===== config.mk =====
export PLATFORM = asap7
export DESIGN_NAME = pipe_skid_reg
export DESIGN_NICKNAME = d
export VERILOG_FILES = /design/src/rtl/pipe_skid_reg.sv
export SDC_FILE = /design/constraint.sdc
export NUM_CORES = 1
export LEC_CHECK = 0
export BUFFER_PORTS_ARGS = -buffer_cell BUFx2_ASAP7_75t_R
export CORE_ASPECT_RATIO = 0.7
export CORE_MARGIN = 1
export CORE_UTILIZATION = 45
export CORNER = BC
export DETAILED_ROUTE_END_ITERATION = 8
export HOLD_SLACK_MARGIN = 3.0
export PLACE_DENSITY = 0.67
export SLEW_MARGIN = 20
export SYNTH_ARGS = -nofsm -noshare
export SYNTH_HDL_FRONTEND = slang
export SYNTH_SLANG_ARGS = --single-unit

===== constraint.sdc =====
# times in ps, capacitances in fF
create_clock -name CLK -period 430 [get_ports CLK]
set_input_delay 21.5 -clock CLK [delete_from_list [all_inputs] [get_ports CLK]]
set_output_delay 21.5 -clock CLK [all_outputs]
set_load 5 [all_outputs]

===== src/rtl/pipe_skid_reg.sv =====
// Two-entry skid register for pipeline stages: a main register drives the output and a skid register absorbs one word when downstream stalls.
// Optional statistics counters (stall_cnt, flush_cnt) are built when PIPE_SKID_STATS_EN is defined.
module pipe_skid_reg #(
  parameter int                 DATA_W   = 64,
  parameter logic [DATA_W-1:0]  NOP_DATA = {DATA_W{1'b0}},
  parameter int                 CNT_W    = 16
) (
  input  logic              CLK,
  input  logic              Reset,
  input  logic              in_valid,
  output logic              in_ready,
  input  logic [DATA_W-1:0] in_data,
  output logic              out_valid,
  input  logic              out_ready,
  output logic [DATA_W-1:0] out_data,
  input  logic              flush,
  output logic [1:0]        occupancy
`ifdef PIPE_SKID_STATS_EN
  ,
  output logic [CNT_W-1:0]  stall_cnt,
  output logic [CNT_W-1:0]  flush_cnt
`endif
);

  typedef enum logic [1:0] {
    EMPTY = 2'd0,
    HALF  = 2'd1,
    FULL  = 2'd2
  } state_t;

  state_t              state_r;
  logic [DATA_W-1:0]   main_r;
  logic [DATA_W-1:0]   skid_r;
  logic                in_fire_s;
  logic                out_fire_s;

  if (DATA_W < 1 || CNT_W < 1) begin : g_bad_param
    $error("pipe_skid_reg: DATA_W and CNT_W must be at least 1");
  end

  // Handshake flags come straight from the state register, never from the peer's valid/ready.
  assign out_valid  = (state_r != EMPTY);
  assign in_ready   = (state_r != FULL) & ~Reset;
  assign out_data   = main_r;
  assign occupancy  = state_r;
  assign in_fire_s  = in_valid & in_ready;
  assign out_fire_s = out_valid & out_ready;

  // Occupancy state and payload registers; each register loads only on the transitions that need it.
  always_ff @(posedge CLK) begin
    if (Reset) begin
      state_r <= EMPTY;
      main_r  <= NOP_DATA;
      skid_r  <= NOP_DATA;
    end else if (flush) begin
      state_r <= EMPTY;
      main_r  <= NOP_DATA;
      skid_r  <= NOP_DATA;
    end else begin
      case (state_r)
        EMPTY: begin
          if (in_fire_s) begin
            state_r <= HALF;
            main_r  <= in_data;
          end
        end
        HALF: begin
          if (in_fire_s && out_fire_s) begin
            main_r  <= in_data;
          end else if (in_fire_s) begin
            state_r <= FULL;
            skid_r  <= in_data;
          end else if (out_fire_s) begin
            state_r <= EMPTY;
          end
        end
        FULL: begin
          if (out_fire_s) begin
            state_r <= HALF;
            main_r  <= skid_r;
          end
        end
        default: begin
          state_r <= EMPTY;
          main_r  <= NOP_DATA;
          skid_r  <= NOP_DATA;
        end
      endcase
    end
  end

`ifdef PIPE_SKID_STATS_EN
  logic [CNT_W-1:0] stall_cnt_r;
  logic [CNT_W-1:0] flush_cnt_r;
  logic             discard_s;

  // A flush discards something if a held word is not leaving this cycle or a new word is being accepted.
  always_comb begin
    discard_s = 1'b0;
    if (flush) begin
      discard_s = in_fire_s | (occupancy > {1'b0, out_fire_s});
    end else begin
      discard_s = 1'b0;
    end
  end

  // Saturating event counters.
  always_ff @(posedge CLK) begin
    if (Reset) begin
      stall_cnt_r <= {CNT_W{1'b0}};
      flush_cnt_r <= {CNT_W{1'b0}};
    end else begin
      if (out_valid && !out_ready && (stall_cnt_r != {CNT_W{1'b1}})) begin
        stall_cnt_r <= stall_cnt_r + CNT_W'(1);
      end
      if (discard_s && (flush_cnt_r != {CNT_W{1'b1}})) begin
        flush_cnt_r <= flush_cnt_r + CNT_W'(1);
      end
    end
  end

  assign stall_cnt = stall_cnt_r;
  assign flush_cnt = flush_cnt_r;
`else
`endif

endmodule


[Word-level counts from Yosys, hierarchy flattened]
Index checks and enable logic that the tools add are counted.
Word-level totals
  bits in registers: 130
  output and inout bits: 68
Operators by class
  multiplexer cells: 12
  eq/ne operators: 9
  reduce and logical (&&, ||, !) cells: 8
  bitwise gates (word level): 5
Operators with widths (number)
  $mux W64: 4
  $pmux W64 S3: 1
  $pmux W64 S2: 1
  $ne A2 B2 Y1 const B: 6
  $mux W2: 5
  $pmux W2 S3: 1
  $reduce_and A3 Y1: 2
  $reduce_and A4 Y1: 1
  $reduce_or A2 Y1: 2
  $and A1 B1 Y1: 3
  $ne A3 B3 Y1 const B: 1
  $eq A2 B1 Y1 const B: 1
  $eq A2 B2 Y1 const B: 1
  $logic_not A2 Y1: 1
  $not A1 Y1: 2
  $reduce_bool A2 Y1: 1
  $logic_and A1 B1 Y1: 1

[Longest topological paths before layout]
Gate-level depths: netlist of the first run.
  depth after elaboration: 6
  mapped depth: 7

[Worst setup path before layout of the first run]
Ideal clock, no wire load.
  kind: reg2reg
  start: reg state_r[1], in the netlist occupancy[1]
  end: reg skid_r[54]
  arrival: 155.6 ps
  stages on the path, launching flop included: 8
  clock period less this slack: 169.4 ps
  slack: 260.6 ps
  cell sequence: DFFHQNx1 -> BUFx6f -> INVx4 -> OR4x1 -> BUFx6f -> BUFx6f -> OR4x1 -> OAI21x1
On the way
  longest elaborated chain between the ends: 6
  elaborated cells between the ends (all ways): 15
  classes of those cells: 5 x eq/ne; 1 x mux; 4 x bitwise; 5 x reduce/logical
Ends and longest elaborated chain
  start: declaration: RTL line 31  | state_t state_r;
  start signal: assignment: RTL line 52  | state_r <= EMPTY;
  start signal: assignment: RTL line 56  | state_r <= EMPTY;
  start signal: assignment: RTL line 63  | state_r <= HALF;
  $ne A2 B2 Y1: RTL line 43  | assign in_ready = (state_r != FULL) & ~Reset;
  $and A1 B1 Y1: RTL line 43
  $and A1 B1 Y1: RTL line 46  | assign in_fire_s = in_valid & in_ready;
  $logic_and A1 B1 Y1: RTL line 68  | if (in_fire_s && out_fire_s) begin
  $ne A2 B2 Y1 (no source line)
  $reduce_and A3 Y1 (no source line)
  end signal: assignment: RTL line 72  | skid_r <= in_data;
  end: declaration: RTL line 33  | logic [DATA_W-1:0] skid_r;
Parallel ways exist; a longest one is shown, timed or not.
A chain may end at the register's enable or synchronous reset.

[Worst setup path after layout of the first run]
  start: reg state_r[0], in the netlist occupancy[0]
  end: reg skid_r[23]
Same word-level chain as after synthesis.

==> results of run 1 <==
-- layout by cell type (no fill, tap or decap), types with 2 or more instances in the layout --
master,Yosys,layout
INVx3,0,4
BUFx4f,1,5
AND2x2,2,2
AO32x1,64,64
OAI21x1,65,65
OA21x2,128,128
OR4x1,65,65
BUFx10,0,16
DFFHQNx1,130,129
BUFx3,13,8
NAND2x1,65,65
INVx1,132,132
BUFx6f,15,4
BUFx12,0,5
OR3x1,65,65
NOR2x1,67,66
BUFx2,65,303
-- kinds of logic after synthesis --
family / Yosys count
AO/OA/AOI/OAI: 262
flip-flops: 130
buffers and inverters: 227
AND/OR/NAND/NOR: 268
-- cells in the mapped netlist (all sizes together) --
| library cell | n | share of area |
|---|---|---|
| OAI21 | 65 | 0.072 |
| AND3 | 2 | 0.0028 |
| OA21 | 128 | 0.12 |
| INV | 133 | 0.056 |
| DFFHQN | 130 | 0.36 |
| AO21 | 1 | 0.00083 |
| AO31 | 1 | 0.0022 |
| AO22 | 1 | 0.0012 |
| OR3 | 65 | 0.054 |
| OR2 | 1 | 0.00083 |
| OA31 | 1 | 0.0021 |
| OR4 | 65 | 0.063 |
| BUF | 94 | 0.078 |
| OA211 | 1 | 0.0011 |
| NAND2 | 65 | 0.054 |
| NOR2 | 67 | 0.056 |
| AO32 | 64 | 0.071 |
| AND2 | 3 | 0.0030 |
-- through the flow --
step	hold slack (ps)	instances	total power [W]
final	4.49	1234	0.00119
after global routing	3.04	1234	0.00122
after CTS	3.02	1226	0.00119
after detailed placement	45.4	1034	0.000619
after global placement	45.4	1034	0.000619
after floorplan	31.1	887	0.000594
-- path summary, 6_finish.rpt --
| kind | cells after the start | from | to | slack (ps) |
|---|---|---|---|---|
| worst max-delay path | 5 | occupancy[0]$_SDFFE_PP0P_ | skid_r[23]$_SDFFE_PP0P_ | 158 |
| worst min-delay path | 4 | in_data[32] | out_data[32]$_SDFFE_PP0P_ | 4 |
| worst max register to register | 5 | occupancy[0]$_SDFFE_PP0P_ | skid_r[23]$_SDFFE_PP0P_ | 158 |
| worst min register to register | 2 | skid_r[38]$_SDFFE_PP0P_ | skid_r[38]$_SDFFE_PP0P_ | 47 |
-- area by class of cell --
cell class,instances,area [um^2]
Timing Repair Buffer,315,23.4
Clock inverter,4,0.292
Clock buffer,28,5.55
Fill cell,1230,102
Inverter,133,5.86
Multi-Input combinational cell,530,53.5
Tap cell,94,2.74
Sequential cell,130,37.9
-- state kept, by name (all words and copies together) (netlist names) --
register   cells
occupancy      2
skid_r        64
out_data      64
-- power groups by stage --
stage	Sequential, W	Clock (W)	Combinational (W)
finish	0.000470	0.000555	0.000168
floorplan	0.000482	0	0.000112
CTS	0.000470	0.000557	0.000165
global route	0.000470	0.000573	0.000175
detailed placement	0.000484	0	0.000135
global placement	0.000484	0	0.000135
-- tightest hold or removal path: cells and delay by family --
family / cells / cell delay [ps]
AO/OA/AOI/OAI: 2 / 32
buffers and inverters: 2 / 24
-- per-layer routing --
metal	up-vias	GRT usage	part of all wire	routed length, um
M3	688	0.195	0.44	1150
M4	89	0.0339	0.13	329
M5	0	0.0207	0.027	70
M1	3516	-	-	-
M7	-	0	0	0
M2	4764	0.267	0.41	1080
M6	0	0	0	0
-- timing repair --
item / CTS / global route
endpoints found under the hold margin: 129 / 8
resized for setup: 0 / 0
hold buffers: 160 / 8
==> summary.txt, run 1 <==
Outcome
  • Status: complete, no violations

Setup path
  • CP Cell Sequence: OR4x1, BUFx6f, OR4x1, OAI21x1, BUFx2
  • CP max stage cell: OR4x1
  • CP top delay family: simple AND/OR/NAND/NOR gates
  • Max incr delay on CP: 79 ps
  • Worst EP required: 481 ps
  • Setup CP Type: reg -> reg
  • Crit-path max FO: 45
  • Startpoint Class: flop
  • Cell mode on critical path: OR4x1
  • Arrival @ worst endpoint: 323 ps
  • Worst setup EP type: flop
  • WP buf/inv: 2

Timing
  • Worst-case headroom to the max-slew limit: 0.447
  • Setup ws final: 158 ps
  • Slew Limit Fails: 0
  • Setup violations, final: 0
  • Final setup TNS: 0 ps
  • Worst-Margin Slew: 177 ps
  • RSZ-0062 raised after global routing: false
  • Final Skew: 3.32 ps
  • Final Hold Fails: 0
  • Fmax: 3680 MHz
  • Min Clock Period, post-route: 272 ps
  • Fin crit share: 0.632

Floorplan
  • Core Region: 232 um^2
  • Die Y: 14.8 um
  • Initial Util: 0.455
  • Std cell rows: 47
  • Die ar.: 300 um^2
  • Die width: 20.3 um
  • I/O pin count: 137

Logic synthesis
  • Yosys warns: 1
  • Post-Synthesis Cells: 887
  • Library cells used by synthesis: 24
  • Mapped cell area: 105 um^2
  • Compound-gate portion of the synthesized area: 0.274
  • Post-synthesis xor/xnor area fraction: 0
  • Synthesized area per cell: 0.119 um^2
  • Area share of fa/ha/maj cells after synthesis: 0
  • Simple-Gate Fraction of Synth Area: 0.233
  • Seq/Total Area, Yosys: 0.360
  • Main combinational cell family by area after synthesis: compound AO/OA/AOI/OAI gates
  • Syn_nets: 956
  • FF+latch count, synth: 130

Clock tree
  • CTS root buf: BUFx4
  • Setup Buffers After CTS: 0
  • Clock tree buffer depth: 2
  • Skew-Pair Late Insertion Delay: 61 ps
  • CTS Buf Count: 17
  • H-tree depth: 4
  • Sink Count: 130
  • TritonCTS clock tree: done
  • CTS clock-pin slew for the worst setup and hold paths: 12 ps

Final layout
  • Nets: 1196
  • Area grow syn2layout: 22.6%
  • Share of cells above drive strength 1: 0.426
  • Post-layout instance area: 129 um^2
  • Core Util, Final: 0.558
  • # diodes: 0

Pwr
  • Cell internal pwr: 0.000903 W
  • Sequential Power Share: 0.394
  • VDD IR max: 4.05 mV
  • Sw frac: 0.243
  • P_sw: 0.000290 W
  • Power Dens Cells: 9230 mW/mm^2
  • Static leakage: 81.2 nW
  • Logic pwr share: 0.141
  • Clock network fraction of design power: 0.465

Global routing
  • Gr ovfl total: 0
  • Pin count of the biggest net entering global routing: 87
  • GRT Overall Usage: 0.106
  • Vias in the first global route: 8363
  • First-pass GRT wire length: 4.12 mm

Placement
  • Port Buffer Count: 136
  • Worst slack, placed: 160 ps
  • Placed instance area: 111 um^2
  • DP HPWL: 1.49 mm
  • Placer Congestion: 0.526

Detailed routing
  • ANT nets after route: 0
  • Per-cell routed wire length: 2.13 um
  • Drt drc: 0
  • DR pass1 iterations: 4
  • Vias/cell: 7.34
  • DR iter-0 viols: 164
  • Vias: 9057
  • Post-Route WL: 2.63 mm

Hold path
  • Hold crit path type: in -> reg

Job
  • Max-capacitance violation count: 0
Note: power is estimated with default switching activity, not from simulation.
==> run 2, diff against run 1 <==
==> constraint.sdc (replaced) <==
# times in ps, capacitances in fF
create_clock -name CLK -period 270 [get_ports CLK]
set_input_delay 13.5 -clock CLK [delete_from_list [all_inputs] [get_ports CLK]]
set_output_delay 13.5 -clock CLK [all_outputs]
set_load 5 [all_outputs]
==> run 2 against run 1 <==
Effect of this change:
- via count increased by 2.5%
- highest routed layer unchanged
- clock power grew 56%
- routed wire length is 2.0% lower
==> summary.txt, run 2 (same netlist as run 1, synthesis figures left out) <==
Detailed routing
  • Per-cell routed wire length: 2.00 um (-6.2%)
  • Vias: 9279 (+2.5%)
  • DR pass1 iterations: 4 (unchanged)
  • Post-Route WL: 2.58 mm (-2.0%)
  • ANT nets after route: 0 (unchanged)
  • DR iter-0 viols: 217 (+32%)
  • Drt drc: 0 (unchanged)
  • Vias/cell: 7.20 (-1.9%)

Floorplan
  • Initial Util: 0.455 (unchanged)
  • Core Region: 232 um^2 (unchanged)
  • Die width: 20.3 um (unchanged)
  • Std cell rows: 47 (unchanged)
  • I/O pin count: 137 (unchanged)
  • Die ar.: 300 um^2 (unchanged)
  • Die Y: 14.8 um (unchanged)

Clock tree
  • CTS Buf Count: 17 (unchanged)
  • CTS clock-pin slew for the worst setup and hold paths: 13 ps (about the same)
  • Setup Buffers After CTS: 0 (unchanged)
  • H-tree depth: 4 (unchanged)
  • Post-CTS sizing: 0 (unchanged)
  • Clock tree buffer depth: 2 (unchanged)
  • Skew-Pair Late Insertion Delay: 62 ps (about the same)
  • TritonCTS clock tree: done
  • Sink Count: 130 (unchanged)
  • # hold bufs at CTS: 214 (+34%)
  • CTS root buf: BUFx4

Timing
  • Final setup TNS: 0 ps (unchanged)
  • Min Clock Period, post-route: 244 ps
  • Worst-case headroom to the max-slew limit: 0.578 (+0.131)
  • Fmax: 4100 MHz
  • WHS: 3.35 ps (-1.14 ps)
  • RSZ-0062 raised after global routing: false
  • Slew Limit Fails: 0 (unchanged)
  • Setup violations, final: 0 (unchanged)
  • Worst-Margin Slew: 135 ps (-42.1 ps)
  • Final Hold Fails: 0 (unchanged)
  • Fin crit share: 0.903
  • Final Skew: 3.45 ps (+0.137 ps)

Setup path
  • Crit-path max FO: 66 (+47%)
  • Startpoint Class: flop
  • Worst setup path startpoint: occupancy[0]$_SDFFE_PP0P_
  • Reg2Reg Setup Slack: 53 ps (-106 ps)
  • Worst setup EP type: output pin
  • Worst EP required: 257 ps (-225 ps)
  • Arrival @ worst endpoint: 230 ps (-93 ps)
  • FF-to-FF Start: occupancy[0]$_SDFFE_PP0P_
  • Setup CP Type: reg -> out

Final layout
  • Area grow syn2layout: 26.4%
  • Post-layout instance area: 133 um^2 (+3.1%)
  • Fillers: 1237 (+0.57%)
  • # diodes: 0 (unchanged)
  • Nets: 1251 (+4.6%)
  • Most common cell after layout, fill and taps aside: BUFx2
  • Share of cells above drive strength 1: 0.453 (+0.0264)
  • Core Util, Final: 0.575 (+0.0173)
  • Most frequent cells in the layout: BUFx2 (351), INVx1 (132), DFFHQNx1 (129)

Global routing
  • Pin count of the biggest net entering global routing: 73 (-16%)
  • First-pass GRT wire length: 4.11 mm (-0.27%)
  • Gr ovfl total: 0 (unchanged)
  • Vias in the first global route: 8624 (+3.1%)
  • GRT Overall Usage: 0.106 (-0.000282)

Placement
  • Placer Congestion: 0.526 (about the same)
  • Port Buffer Count: 136 (unchanged)
  • Placed instance area: 112 um^2 (+0.71%)
  • DP HPWL: 1.51 mm (+1.4%)

Hold path
  • Hold crit path type: in -> reg
  • Min-delay src: flush

Pwr
  • Power Dens Cells: 14200 mW/mm^2 (+54%)
  • Total power: 0.00190 W (+59%)
  • VDD IR max: 6.31 mV (+56%)
  • Static leakage: 84.2 nW (+3.8%)

Outcome
  • Status: complete, no violations

Job
  • Max-capacitance violation count: 0 (unchanged)
run 2: layer usage:
layer / share of wire / vias to the layer above / GRT usage / wire, um
M2: 0.41 / 4895 / 0.260 / 1060
M7: 0 / - / 0 / 0
M6: 0 / 0 / 0 / 0
M4: 0.12 / 89 / 0.0338 / 300
M5: 0.029 / 0 / 0.0272 / 74
M1: - / 3626 / - / -
M3: 0.44 / 669 / 0.196 / 1140
run 2: layout make-up:
type,count,area (um^2),area share
clock inverter,5,0.365,0.00273
inverter,133,5.86,0.0440
tap,94,2.74,0.0206
sequential,130,37.9,0.285
timing repair buffer,370,27.5,0.206
clock buffer,27,5.35,0.0401
multi-input combinational,530,53.5,0.402
run 2: where the power goes:
| group | internal [W] | total [W] | switching, W |
|---|---|---|---|
| clock | 0.000558 | 0.000868 | 0.000310 |
| combinational | 0.000135 | 0.000282 | 0.000147 |
| sequential | 0.000740 | 0.000746 | 0.00000627 |
run 2: critical path: stages, from the launching register on:
cell	delay [ps]
DFFHQNx2	45
BUFx3	30
AND2x4	49
NOR2x1	14
BUFx2	23
run 2: path summary, 6_finish.rpt:
check / cells after the start / to
worst max-delay path: 4 / in_ready
worst min-delay path: 3 / skid_r[43]$_SDFFE_PP0P_
worst max register to register: 6 / skid_r[1]$_SDFFE_PP0P_
worst min register to register: 2 / skid_r[54]$_SDFFE_PP0P_
run 2: stage by stage:
stage | instances | setup slack [ps]
3_5_place_dp | 1043 | 66.5
5_1_grt | 1289 | 16.8
2_1_floorplan | 887 | 101
6_report | 1289 | 26.2
3_3_place_gp | 1043 | 68.2
4_1_cts | 1289 | 26.3
==> run 3, diff against run 2 <==
--- a/config.mk
+++ b/config.mk
@@ -8,11 +8,11 @@
 export BUFFER_PORTS_ARGS = -buffer_cell BUFx2_ASAP7_75t_R
 export CORE_ASPECT_RATIO = 0.7
 export CORE_MARGIN = 1
-export CORE_UTILIZATION = 45
+export CORE_UTILIZATION = 50
 export CORNER = BC
 export DETAILED_ROUTE_END_ITERATION = 8
 export HOLD_SLACK_MARGIN = 3.0
-export PLACE_DENSITY = 0.67
+export PLACE_DENSITY = 0.73
 export SLEW_MARGIN = 20
 export SYNTH_ARGS = -nofsm -noshare
 export SYNTH_HDL_FRONTEND = slang
==> run 3 against run 2 <==
Effect of this change:
- combinational power about the same
- hold slack improved by 3.6 ps
- utilization increased by 6.9 points
- final area decreased by 0.79%
- sequential cell count unchanged
- critical path depth unchanged
- sequential power about the same
- fmax decreased by 6.5%
- power decreased by 0.95%
- routed wire length decreased by 1.0%
- critical endpoint unchanged
==> summary.txt, run 3 (same netlist as run 1, synthesis figures left out) <==
Outcome
  • Status: complete, no violations

Timing
  • Setup violations, final: 0 (unchanged)
  • RSZ-0062 raised after global routing: false
  • Worst-case headroom to the max-slew limit: 0.524 (-0.0548)
  • Min Clock Period, post-route: 261 ps (+16.9 ps)
  • Worst-Margin Slew: 152 ps (+17.5 ps)
  • Fmax: 3840 MHz (-6.5%)
  • Final setup TNS: 0 ps (unchanged)
  • Final Skew: 2.84 ps (-0.615 ps)
  • Setup ws final: 9.31 ps (-16.9 ps)
  • Final Hold Fails: 0 (unchanged)
  • Fin crit share: 0.966 (+0.0627)
  • Slew Limit Fails: 0 (unchanged)

Setup path
  • R2R depth: 5 (-1)
  • Arrival @ worst endpoint: 247 ps (+17 ps)
  • Crit-path max FO: 66 (unchanged)
  • FF-to-FF Start: occupancy[0]$_SDFFE_PP0P_
  • Setup CP Type: reg -> out
  • Worst setup EP type: output pin
  • R2r endpoint: skid_r[27]$_SDFFE_PP0P_
  • Reg2Reg Setup Slack: 55 ps (+2 ps)
  • Startpoint Class: flop
  • Worst EP required: 257 ps (about the same)

Floorplan
  • Core Region: 205 um^2 (-11%)
  • Die ar.: 274 um^2 (-8.9%)
  • Die Y: 14.1 um (-4.4%)
  • Die width: 19.4 um (-4.6%)
  • I/O pin count: 137 (unchanged)
  • Initial Util: 0.513 (+0.0584)
  • Std cell rows: 44 (-6.4%)

Global routing
  • M2 GRT Util: 0.290 (+0.0306)
  • M4 usage: 0.0381 (+0.00435)
  • Vias in the first global route: 8778 (+1.8%)
  • First-pass GRT wire length: 4.13 mm (+0.41%)
  • Pin count of the biggest net entering global routing: 99 (+36%)
  • Global route hottest layer: M2
  • M3 Usage GRT: 0.216 (+0.0203)
  • GRT Overall Usage: 0.117 (+0.0110)
  • Gr ovfl total: 0 (unchanged)

Final layout
  • Most common cell after layout, fill and taps aside: BUFx2
  • Share of cells above drive strength 1: 0.448 (-0.00508)
  • Nets: 1242 (-0.72%)
  • # diodes: 0 (unchanged)
  • Area grow syn2layout: 25.4%
  • Most frequent cells in the layout: BUFx2 (346), INVx1 (132), DFFHQNx1 (129)
  • Fillers: 1059 (-14%)

Clock tree
  • # hold bufs at CTS: 207 (-3.3%)
  • TritonCTS clock tree: done
  • CTS clock-pin slew for the worst setup and hold paths: 11 ps (-2 ps)
  • CTS Buf Count: 17 (unchanged)
  • Skew-Pair Late Insertion Delay: 61 ps (about the same)
  • Setup Buffers After CTS: 0 (unchanged)
  • CTS root buf: BUFx4
  • Clock tree buffer depth: 2 (unchanged)
  • Sink Count: 130 (unchanged)
  • Post-CTS sizing: 0 (unchanged)
  • H-tree depth: 4 (unchanged)

Detailed routing
  • Post-Route WL: 2.55 mm (-1.0%)
  • Per-cell routed wire length: 2.01 um (+0.31%)
  • DR iter-0 viols: 223 (+2.8%)
  • ANT nets after route: 0 (unchanged)
  • DR pass1 iterations: 4 (unchanged)
  • Vias: 9267 (-0.13%)
  • Vias/cell: 7.29 (+1.2%)
  • Drt drc: 0 (unchanged)

Placement
  • DP HPWL: 1.41 mm (-6.5%)
  • Port Buffer Count: 136 (unchanged)
  • Worst slack, placed: 73.3 ps (+6.82 ps)
  • Placer Congestion: 0.540 (+2.7%)

Hold path
  • Hold endpoint: out_data[52]$_SDFFE_PP0P_
  • Min-delay src: in_data[52]
  • Hold path depth: 5 (+2)
  • Hold crit path type: in -> reg

Pwr
  • Clock network fraction of design power: 0.452 (-0.006)
  • Static leakage: 83.2 nW (-1.2%)
  • Cell internal pwr: 0.00143 W (-0.12%)
  • P_sw: 0.000447 W (-3.5%)
  • Sw frac: 0.238 (-0.00635)
  • Power Dens Cells: 14200 mW/mm^2 (-0.16%)
  • Logic pwr share: 0.150 (about the same)
  • VDD IR max: 5.26 mV (-17%)
  • Sequential Power Share: 0.398 (+0.005)

Job
  • Max-capacitance violation count: 0 (unchanged)
## run 3: cell types whose count changed in the layout (fill, tap and decap cells not counted)
| cell | change |
|---|---|
| BUFx2 | -5 |
| INVx3 | -5 |
| BUFx3 | -3 |
| BUFx4f | +3 |
| BUFx12 | -1 |
## run 3: how the worst max path moves through the flow
stage          slack, ps  depth (start not counted)                 startpoint                   endpoint
6_report               9                          4  occupancy[0]$_SDFFE_PP0P_                   in_ready
5_1_grt                7                          4  occupancy[0]$_SDFFE_PP0P_                   in_ready
4_1_cts               19                          4  occupancy[0]$_SDFFE_PP0P_                   in_ready
3_5_place_dp          73                          6                      Reset  out_data[28]$_SDFFE_PP0P_
3_3_place_gp          74                          6                      Reset   out_data[4]$_SDFFE_PP0P_
2_1_floorplan        101                          7  occupancy[1]$_SDFFE_PP0P_    skid_r[54]$_SDFFE_PP0P_
## run 3: final cells by class
class                   instances  area [um^2]  share of cell area
clock buffers                  30         5.54              0.0419
inverters                     133         5.86              0.0443
multi-input cells             530         53.5               0.405
flip-flops and latches        130         37.9               0.287
well taps                      88         2.57              0.0194
repair buffers                361         26.8               0.203
## run 3: critical path, stage by stage (launching register included)
cell	delay, ps
DFFHQNx2	45
BUFx3	34
AND2x4	48
NOR2x1	15
BUFx2	23
## run 3: power by group through the flow
stage | Combinational, W | Clock (W) | Sequential [W]
4_1_cts | 0.000280 | 0.000851 | 0.000747
5_1_grt | 0.000294 | 0.000877 | 0.000747
2_1_floorplan | 0.000178 | 0 | 0.000768
3_5_place_dp | 0.000219 | 0 | 0.000768
6_report | 0.000282 | 0.000849 | 0.000747
3_3_place_gp | 0.000219 | 0 | 0.000768
## run 3: stage by stage
step	total power (W)	area (um^2)	cells	utilization	hold slack, ps
2_1_floorplan	0.000946	105	887	-	23.1
6_report	0.00188	132	1272	0.644	6.93
4_1_cts	0.00188	132	1271	0.644	3.45
3_3_place_gp	0.000987	112	1034	0.543	37.2
3_5_place_dp	0.000987	112	1034	0.543	37.3
5_1_grt	0.00192	132	1272	0.644	4.41
## run 3: per-layer routing
layer  vias to the layer above  routed length [um]
M2                        4903                1010
M5                           0                  74
M7                           -                   0
M4                          81                 338
M3                         677                1130
M1                        3606                   -
M6                           0                   0
